==> src/rtl/nn_pkg.sv <==
// rtl/nn_pkg.sv - shared widths, weight vector type and FSM states for the output-layer scorer
package nn_pkg;

    localparam int N_CLASS = 10;
    localparam int ACT_W   = 8;
    localparam int W_W     = 8;
    localparam int PROD_W  = 17;
    localparam int SCORE_W = 26;

    // Ten signed weights; class k lives in element k, i.e. bits [8k+7:8k].
    typedef logic signed [N_CLASS-1:0][W_W-1:0] w_vec_t;

    typedef enum logic {
        ST_ACCUM = 1'b0,
        ST_DRAIN = 1'b1
    } state_t;

    // max_selector compares unsigned, so negative totals become zero.
    function automatic logic [SCORE_W-1:0] clamp_score(input logic signed [SCORE_W-1:0] acc);
        return acc[SCORE_W-1] ? '0 : acc;
    endfunction

endpackage

==> src/rtl/output_score_accum_if.sv <==
// rtl/output_score_accum_if.sv - activation/weight beat stream into the scorer
interface output_score_accum_if;
    import nn_pkg::*;

    logic               in_valid;
    logic               in_ready;
    logic [ACT_W-1:0]   in_act;
    w_vec_t             in_w;
    logic               in_last;

    modport master (output in_valid, output in_act, output in_w, output in_last, input in_ready);
    modport slave  (input in_valid, input in_act, input in_w, input in_last, output in_ready);

endinterface

==> src/rtl/score_mac.sv <==
// rtl/score_mac.sv - one class lane: product register, accumulator, clamped score register
module score_mac
    import nn_pkg::*;
(
    input  logic                    clk,
    input  logic                    rst,
    input  logic                    ld_en,
    input  logic [ACT_W-1:0]        act,
    input  logic signed [W_W-1:0]   w,
    input  logic                    acc_en,
    input  logic                    first,
    input  logic                    out_en,
    output logic [SCORE_W-1:0]      score
);

    logic signed [PROD_W-1:0]  act_s;
    logic signed [PROD_W-1:0]  w_s;
    logic signed [PROD_W-1:0]  prod_c;
    logic signed [PROD_W-1:0]  prod_q;
    logic signed [SCORE_W-1:0] prod_ext;
    logic signed [SCORE_W-1:0] acc_q;

    // Activation is unsigned, weight signed; the true product always fits 17 signed bits.
    assign act_s    = {{(PROD_W-ACT_W){1'b0}}, act};
    assign w_s      = {{(PROD_W-W_W){w[W_W-1]}}, w};
    assign prod_c   = act_s * w_s;
    assign prod_ext = {{(SCORE_W-PROD_W){prod_q[PROD_W-1]}}, prod_q};

    // Stage 1: capture the product of an accepted beat.
    always_ff @(posedge clk or negedge rst) begin
        if (!rst)
            prod_q <= '0;
        else if (ld_en)
            prod_q <= prod_c;
    end

    // Stage 2: first beat of a frame loads, later beats add.
    always_ff @(posedge clk or negedge rst) begin
        if (!rst)
            acc_q <= '0;
        else if (acc_en)
            acc_q <= first ? prod_ext : acc_q + prod_ext;
    end

    // Stage 3: publish the clamped total only for a good frame; held otherwise.
    always_ff @(posedge clk or negedge rst) begin
        if (!rst)
            score <= '0;
        else if (out_en)
            score <= clamp_score(acc_q);
    end

endmodule

==> src/rtl/output_score_accum.sv <==
// rtl/output_score_accum.sv - ten-class dot-product scorer with frame length checking
module output_score_accum
    import nn_pkg::*;
#(
    parameter int N_IN = 784
) (
    input  logic                clk,
    input  logic                rst,
    output_score_accum_if.slave in_if,
    output logic [SCORE_W-1:0]  s0,
    output logic [SCORE_W-1:0]  s1,
    output logic [SCORE_W-1:0]  s2,
    output logic [SCORE_W-1:0]  s3,
    output logic [SCORE_W-1:0]  s4,
    output logic [SCORE_W-1:0]  s5,
    output logic [SCORE_W-1:0]  s6,
    output logic [SCORE_W-1:0]  s7,
    output logic [SCORE_W-1:0]  s8,
    output logic [SCORE_W-1:0]  s9,
    output logic                Input_Valid,
    output logic                frame_err
);

    localparam int              CNT_W   = (N_IN > 1) ? $clog2(N_IN) : 1;
    localparam logic [CNT_W-1:0] CNT_END = CNT_W'(N_IN - 1);

    state_t             state_q, state_d;
    logic [CNT_W-1:0]   cnt_q, cnt_d;
    logic               ready_q;
    logic               drop_q;
    logic               fire;
    logic               at_end;
    logic               first_c;
    logic               take;
    logic               good_c;
    logic               err_c;

    logic               v1_q, first1_q, good1_q, err1_q;
    logic               good2_q, err2_q;

    logic [SCORE_W-1:0] score [N_CLASS];

    assign in_if.in_ready = ready_q;
    assign fire    = in_if.in_valid & ready_q;
    assign drop_q  = (state_q == ST_DRAIN);
    assign at_end  = (cnt_q == CNT_END);
    assign first_c = (cnt_q == '0);

    // Ready is low only while reset is applied.
    always_ff @(posedge clk or negedge rst) begin
        if (!rst)
            ready_q <= 1'b0;
        else
            ready_q <= 1'b1;
    end

    // Beat counter and drain state.
    always_ff @(posedge clk or negedge rst) begin
        if (!rst) begin
            state_q <= ST_ACCUM;
            cnt_q   <= '0;
        end else begin
            state_q <= state_d;
            cnt_q   <= cnt_d;
        end
    end

    // Classify each accepted beat; end of frame is either in_last or a full count.
    always_comb begin
        state_d = state_q;
        cnt_d   = cnt_q;
        take    = 1'b0;
        good_c  = 1'b0;
        err_c   = 1'b0;
        if (fire) begin
            if (drop_q) begin
                if (in_if.in_last)
                    state_d = ST_ACCUM;
            end else begin
                take = 1'b1;
                if (in_if.in_last || at_end) begin
                    cnt_d  = '0;
                    good_c = in_if.in_last && at_end;
                    err_c  = in_if.in_last != at_end;
                    if (at_end && !in_if.in_last)
                        state_d = ST_DRAIN;
                end else begin
                    cnt_d = cnt_q + 1'b1;
                end
            end
        end
    end

    // Beat flags travel alongside the lane pipeline so strobes line up with the scores.
    always_ff @(posedge clk or negedge rst) begin
        if (!rst) begin
            v1_q        <= 1'b0;
            first1_q    <= 1'b0;
            good1_q     <= 1'b0;
            err1_q      <= 1'b0;
            good2_q     <= 1'b0;
            err2_q      <= 1'b0;
            Input_Valid <= 1'b0;
            frame_err   <= 1'b0;
        end else begin
            v1_q        <= take;
            first1_q    <= first_c;
            good1_q     <= good_c;
            err1_q      <= err_c;
            good2_q     <= v1_q & good1_q;
            err2_q      <= v1_q & err1_q;
            Input_Valid <= good2_q;
            frame_err   <= err2_q;
        end
    end

    for (genvar k = 0; k < N_CLASS; k++) begin : g_lane
        score_mac u_mac (
            .clk    (clk),
            .rst    (rst),
            .ld_en  (take),
            .act    (in_if.in_act),
            .w      (in_if.in_w[k]),
            .acc_en (v1_q),
            .first  (first1_q),
            .out_en (good2_q),
            .score  (score[k])
        );
    end

    assign s0 = score[0];
    assign s1 = score[1];
    assign s2 = score[2];
    assign s3 = score[3];
    assign s4 = score[4];
    assign s5 = score[5];
    assign s6 = score[6];
    assign s7 = score[7];
    assign s8 = score[8];
    assign s9 = score[9];

endmodule
==> src/flat_wrapper.sv <==
// flat-port wrapper written by rule: the top's interface ports become plain ports
module output_score_accum_flat import nn_pkg::*;
#(
    parameter int N_IN = 784
)
  (clk, rst, s0, s1, s2, s3, s4, s5, s6, s7, s8, s9, Input_Valid, frame_err, in_if_in_valid, in_if_in_act, in_if_in_w, in_if_in_last, in_if_in_ready);
  output_score_accum_if in_if_i ();
  input  logic clk;
  input  logic rst;
  output logic [SCORE_W-1:0] s0;
  output logic [SCORE_W-1:0] s1;
  output logic [SCORE_W-1:0] s2;
  output logic [SCORE_W-1:0] s3;
  output logic [SCORE_W-1:0] s4;
  output logic [SCORE_W-1:0] s5;
  output logic [SCORE_W-1:0] s6;
  output logic [SCORE_W-1:0] s7;
  output logic [SCORE_W-1:0] s8;
  output logic [SCORE_W-1:0] s9;
  output logic Input_Valid;
  output logic frame_err;
  input wire logic [$bits(in_if_i.in_valid)-1:0] in_if_in_valid;
  input wire logic [$bits(in_if_i.in_act)-1:0] in_if_in_act;
  input wire logic [$bits(in_if_i.in_w)-1:0] in_if_in_w;
  input wire logic [$bits(in_if_i.in_last)-1:0] in_if_in_last;
  output wire logic [$bits(in_if_i.in_ready)-1:0] in_if_in_ready;
  assign in_if_i.in_valid = in_if_in_valid;
  assign in_if_i.in_act = in_if_in_act;
  assign in_if_i.in_w = in_if_in_w;
  assign in_if_i.in_last = in_if_in_last;
  assign in_if_in_ready = in_if_i.in_ready;
  output_score_accum #(.N_IN(N_IN)) u_core (.clk(clk), .rst(rst), .in_if(in_if_i), .s0(s0), .s1(s1), .s2(s2), .s3(s3), .s4(s4), .s5(s5), .s6(s6), .s7(s7), .s8(s8), .s9(s9), .Input_Valid(Input_Valid), .frame_err(frame_err));
endmodule
==> config.mk <==
export PLATFORM = ihp-sg13g2
export DESIGN_NAME = output_score_accum_flat
export DESIGN_NICKNAME = d
export VERILOG_FILES = /design/src/rtl/nn_pkg.sv /design/src/rtl/output_score_accum_if.sv /design/src/rtl/score_mac.sv /design/src/rtl/output_score_accum.sv /design/src/flat_wrapper.sv
export SDC_FILE = /design/constraint.sdc
export NUM_CORES = 2
export LEC_CHECK = 0
export BUFFER_PORTS_ARGS = -buffer_cell sg13g2_buf_2
export CAP_MARGIN = 20
export CORE_MARGIN = 22
export CORE_UTILIZATION = 50
export DETAILED_ROUTE_END_ITERATION = 8
export HOLD_SLACK_MARGIN = 0.12
export PLACE_DENSITY = 0.68
export SETUP_SLACK_MARGIN = 0.3
export SYNTH_ARGS = -nofsm -noshare
export SYNTH_HDL_FRONTEND = slang
export SYNTH_SLANG_ARGS = --single-unit
export TNS_END_PERCENT = 20
==> constraint.sdc <==
create_clock -name clk -period 3.09 [get_ports clk]
set_clock_uncertainty 0.2 [all_clocks]
set_input_delay 0.4635 -clock clk [delete_from_list [all_inputs] [get_ports clk]]
set_output_delay 0.4635 -clock clk [all_outputs]
set_load 0.02 [all_outputs]
### Word-level counts from Yosys, hierarchy flattened

Index checks and enable logic that the tools add are counted.

| word-level totals | value |
|---|---|
| word-level logic and storage cells | 107 |
| output and inout bits | 263 |
| input bits | 92 |
| register bits | 710 |

| cells by class | value |
|---|---|
| $add $sub $neg | 11 |
| bitwise logic cells | 4 |
| multipliers | 10 |
| equality and inequality tests | 2 |
| reductions and logical operators | 6 |
| mux-type cells | 33 |

Operator list:

| kind | count |
|---|---|
| adder 26 x 17 -> 26 bit | 10 |
| two-way mux 26 bit | 10 |
| two-way mux 25 bit | 10 |
| multiplier 9 x 8 -> 17 bit | 10 |
| two-way mux 1 bit | 12 |
| adder 10 x 1 -> 10 bit (second input constant) | 1 |
| == test 10 bit (second input constant) | 1 |
| logical NOT 10 bit | 1 |
| two-way mux 10 bit | 1 |
| bitwise AND 1 bit | 3 |
| logical AND 1 bit | 2 |
| AND reduction 2 bit | 1 |
| logical NOT 1 bit | 1 |
| logical OR 1 bit | 1 |
| != test 1 bit | 1 |
| inverter 1 bit | 1 |

### Depth between registers and ports, before layout

| logic depth | value |
|---|---|
| depth in word-level cells | 5 |
| mapped depth | 29 |
| gate-level depth less buffers | 18 |

### Hierarchy

A second synthesis with hierarchy kept.

| unflattened totals | value |
|---|---|
| cells, all modules | 10221 |
| area total of the unflattened synthesis | 131630.0 µm² |

By module, submodules not included:

| module | seq. area each (µm²) | cells an instance | times used | area each (µm²) |
|---|---|---|---|---|
| score_mac | 3282.2 | 1014 | 10 | 13004.6 |
| output_score_accum | 979.8 | 81 | 1 | 1584.0 |

### Least setup slack after synthesis

No wires, ideal clock.

| path | value |
|---|---|
| path kind | input port to flip-flop |
| start point | in in_if_in_act[1] |
| end point | reg u_core.g_lane[3].u_mac.prod_q[14] |
| arrival time | 3.022 ns |
| slack | -0.256 ns |
| cell stages on the path | 27 |
| data required time | 2.766 ns |
| library setup time | 0.124 ns |
| cells stage by stage | buf_16 buf_16 buf_8 buf_8 buf_8 buf_8 buf_8 nand2_1 buf_4 xnor2_1 a22oi_1 o21ai_1 xnor2_1 xnor2_1 a21o_1 nand4_1 a21oi_1 nand2_1 a21oi_1 a21o_1 o21ai_1 buf_4 a221oi_1 a221oi_1 xor2_1 o21ai_1 o21ai_1 |

| between the ends | value |
|---|---|
| word-level cells in the longest chain between the ends | 1 |

RTL lines:

| element | RTL line | RTL |
|---|---|---|
| start: declaration | flat_wrapper.sv:23 | `input wire logic [$bits(in_if_i.in_act)-1:0] in_if_in_act;` |
| multiplier 9 x 8 -> 17 bit | score_mac.sv:26 | `assign prod_c = act_s * w_s;` |
| end signal: assignment | score_mac.sv:34 | `prod_q <= prod_c;` |
| end: declaration | score_mac.sv:19 | `logic signed [PROD_W-1:0] prod_q;` |

No other way between the ends.
A chain may end at the register's enable or synchronous reset.

### Worst setup path after layout

| path | value |
|---|---|
| start point | reg u_core.g_lane[1].u_mac.acc_q[1] |
| end point | reg u_core.g_lane[1].u_mac.acc_q[25] |

| between the ends | value |
|---|---|
| word-level cells in the longest chain between the ends | 2 |

RTL lines:

| element | RTL line | RTL |
|---|---|---|
| start: declaration | score_mac.sv:21 | `logic signed [SCORE_W-1:0] acc_q;` |
| start signal: assignment | score_mac.sv:42 | `acc_q <= first ? prod_ext : acc_q + prod_ext;` |
| adder 26 x 17 -> 26 bit | score_mac.sv:42 |  |
| two-way mux 26 bit | score_mac.sv:42 |  |

No other way between the ends.

==> out/summary.txt <==
Core area -> 251000 sq um
Setup TNS -> -2740 ps
GPL Wtd Cong -> 0.532
Most common cell after layout, fill and taps aside -> buf_1
Drt pass-1 iters -> 6
Sequential-to-total area share from yosys stat -> 0.268
#FFs+latches synth -> 690
Failing checks -> max-fanout violations, negative setup slack
HPWL Detailed -> 262000 um
Most used routing layer -> Metal2
Total CTS buffers -> 104
I/O Pins -> 355
Unique masters post-synth -> 40
Via-per-instance ratio -> 6.22
Wl on Metal2 -> 151000 um
Crit path launch type -> flop
Relative slew slack -> 0.790
Overall Global Routing Usage -> 0.136
Die X -> 546 um
Metal4 Use GR -> 0.00473
Final setup vio count -> 30
Count of final max-slew check failures -> 0
Clock tree buffer depth -> 3
Max-fanout violation count -> 1
Largest net degree at the start of global routing -> 17
Die Area -> 298000 sq um
Total of max-cap violations -> 0
Worst endpoint required time -> 3100 ps
Slowest Stage Delay on Critical Path -> 230 ps
DP Worst Slack -> -507 ps
Max VDD drop -> 46400 uV
Die Y -> 546 um
First-pass GRT wire length -> 498000 um
Most frequent cells in the layout -> 2583 x buf_1, 1262 x nand2_1, 1142 x o21ai_1, 764 x nor2_1, 673 x xnor2_1
Grt Metal2 use -> 0.304
RSZ-0062 raised after global routing -> true
Clk slew on worst S/H paths -> 30 ps
Crit Path Class -> reg2reg
Fill cell count -> 13900
Crit path DAT -> 3330 ps
Final hold vios -> 0
I/O Buffers -> 344
Metal3 Use GR -> 0.241
CTS sink count -> 690
TritonCTS clock tree -> built
Placed Cells -> 11700
Leakage -> 7110 nW
Slowest cell on the critical path -> nand3b_1
Mapped Cells -> 10200
Share of cells above drive strength 1 -> 0.108
Final WS setup -> -231 ps
Fmax -> 301 MHz
Total number of vias -> 77000
Remaining DRCs -> 0
Syn. warnings -> 1
DR WL/cell -> 26.6 um
Clock period minus final worst setup slack -> 3320 ps
# Taps -> 0
Hold Path Class -> reg2reg
WL Metal4 -> 19000 um
PD cells -> 320 nW/um^2
Initial DRC Count -> 5210
Status -> finished, violations left
Critical Path Most Common Cell -> buf_1
Syn Std Cell Area -> 126000 sq um
Routed length on Metal3 -> 159000 um
Layout Cells excl Fill -> 12400
Post-route ant nets -> 0
Fin crit share -> 1.07
Main flop type after synthesis -> dfrbpq_1
Area Growth Syn to Fin -> 19.6%
CTS Root Cell -> buf_16
Syn Area/Cell -> 12.3 sq um
Crit end category -> flop
Initial core utilization -> 0.504
Vias in the first global route -> 73400
Antenna cells -> 0
Initial antenna violation count -> 1
Routed Wire Length -> 330000 um
# rows -> 132
H-tree level count -> 4
Crit-path max FO -> 6
Total congestion overflow -> 0
Nets -> 12500
Clk Latency, worst-skew pair -> 360 ps
Least-Margin Pin Slew -> 526 ps
==> stage by stage <==
stage                      util  area (sq um)  hold slack [ps]  total power [mW]
after floorplan               -        127000            -16.4              31.8
after global placement    0.550        138000            -11.3              36.2
after detailed placement  0.550        138000            -6.60              37.0
after CTS                 0.590        148000              120              46.6
after global routing      0.602        151000              125              51.1
final                     0.602        151000              115              48.2
==> final timing paths <==
path / slack [ps] / depth (start not counted) / end / from
worst min register to register: 110 / 1 / u_core.g_lane[2].u_mac.score[12] / u_core.g_lane[2].u_mac.score[12]
max in group asynchronous: 1160 / 6 / u_core.g_lane[5].u_mac.acc_q[19] / rst
worst max-delay path: -230 / 27 / u_core.g_lane[1].u_mac.acc_q[25] / u_core.g_lane[1].u_mac.acc_q[1]
min in group asynchronous: 580 / 2 / u_core.g_lane[7].u_mac.score[8] / rst
worst max register to register: -230 / 27 / u_core.g_lane[1].u_mac.acc_q[25] / u_core.g_lane[1].u_mac.acc_q[1]
worst min-delay path: 110 / 1 / u_core.g_lane[2].u_mac.score[12] / u_core.g_lane[2].u_mac.score[12]
==> cell type report <==
type / count / area, sq um / share of cell area
clock buffer: 115 / 5170 / 0.0343
inverter: 352 / 1930 / 0.0128
multi-input combinational: 7727 / 79100 / 0.524
sequential: 690 / 33800 / 0.224
tie: 11 / 79.8 / 0.000529
timing repair buffer: 3499 / 30800 / 0.204
==> repair_timing <==
| item | 4_1_cts | 5_1_grt |
|---|---|---|
| gates resized for setup | 243 | 356 |
| setup buffers | 368 | 164 |
| pin swaps | 227 | 440 |
| setup endpoints to repair | 144 | 187 |
| endpoints found under the hold margin | 40 | 3 |
| hold buffers | 41 | 2 |
==> synth_stat cells, types with 2 or more instances <==
cell      count  area [sq um]
buf_1      1063          7710
buf_4        98          1420
nand2_1    1348          9780
mux2_1      369          6700
a21oi_2       5          72.6
xor2_1      222          3220
buf_16        3           136
or2_1       166          1510
a22oi_1     190          2060
nand2_2       5          54.4
nor4_1       41           446
or3_1        21           267
nor2_1      805          5840
buf_2       238          2160
xnor2_1     673          9770
a21o_1      161          2040
or4_1        10           145
nand3b_1     46           584
buf_8        52          1230
nand4_1     112          1220
dfrbpq_1    690         33800
nor2b_2       2          25.4
nand3_1     294          2670
nand2b_1    191          1730
a221oi_1    255          3700
o21ai_1    1142         10400
inv_1       351          1910
and3_1       56           711
and2_1      254          2300
nor2b_1     336          3050
nor3_2        6          98.0
nor3_1      341          3090
and4_1       25           363
a21oi_1     648          5880
==> cell families (layout without fill, tap and decap cells) <==
group,after synthesis,count (layout),share of synthesized area
mux,369,369,0.0531
simple gates,4062,4062,0.269
compound gates,2401,2401,0.191
flops,690,690,0.268
other cells,2,11,0.000115
xor+xnor,895,895,0.103
buf+inv,1806,3966,0.116
==> where the power goes <==
| group | switching, mW | internal [mW] |
|---|---|---|
| registers | 2.11 | 15.2 |
| logic | 12.9 | 9.92 |
| clock network | 2.80 | 5.35 |
==> flip-flops by register name (all words and copies together), names as in the netlist <==
name,flops
u_core.err2_q,1
u_core.err1_q,1
u_core.frame_err,1
u_core.in_if.in_ready,1
u_core.g_lane.u_mac.acc_q,260
u_core.first1_q,1
u_core.Input_Valid,1
u_core.good1_q,1
u_core.cnt_q,10
u_core.g_lane.u_mac.score,250
u_core.g_lane.u_mac.prod_q,160
u_core.drop_q,1
u_core.v1_q,1
u_core.good2_q,1
==> routing by layer <==
layer / part of all wire / vias up
Metal2: 0.46 / 34900
Metal5: 0.0038 / -
Metal3: 0.48 / 3261
Metal4: 0.058 / 86
Metal1: - / 38800
==> critical path: cells and delay by family, from the launching register on <==
| kind | cells | cell delay [ps] |
|---|---|---|
| and+or+nand+nor | 9 | 1100 |
| DFF | 1 | 210 |
| AOI/OAI and AO/OA | 8 | 740 |
| buffers and inverters | 9 | 780 |
| muxes | 1 | 170 |
Power figures use the tool's default switching activity.
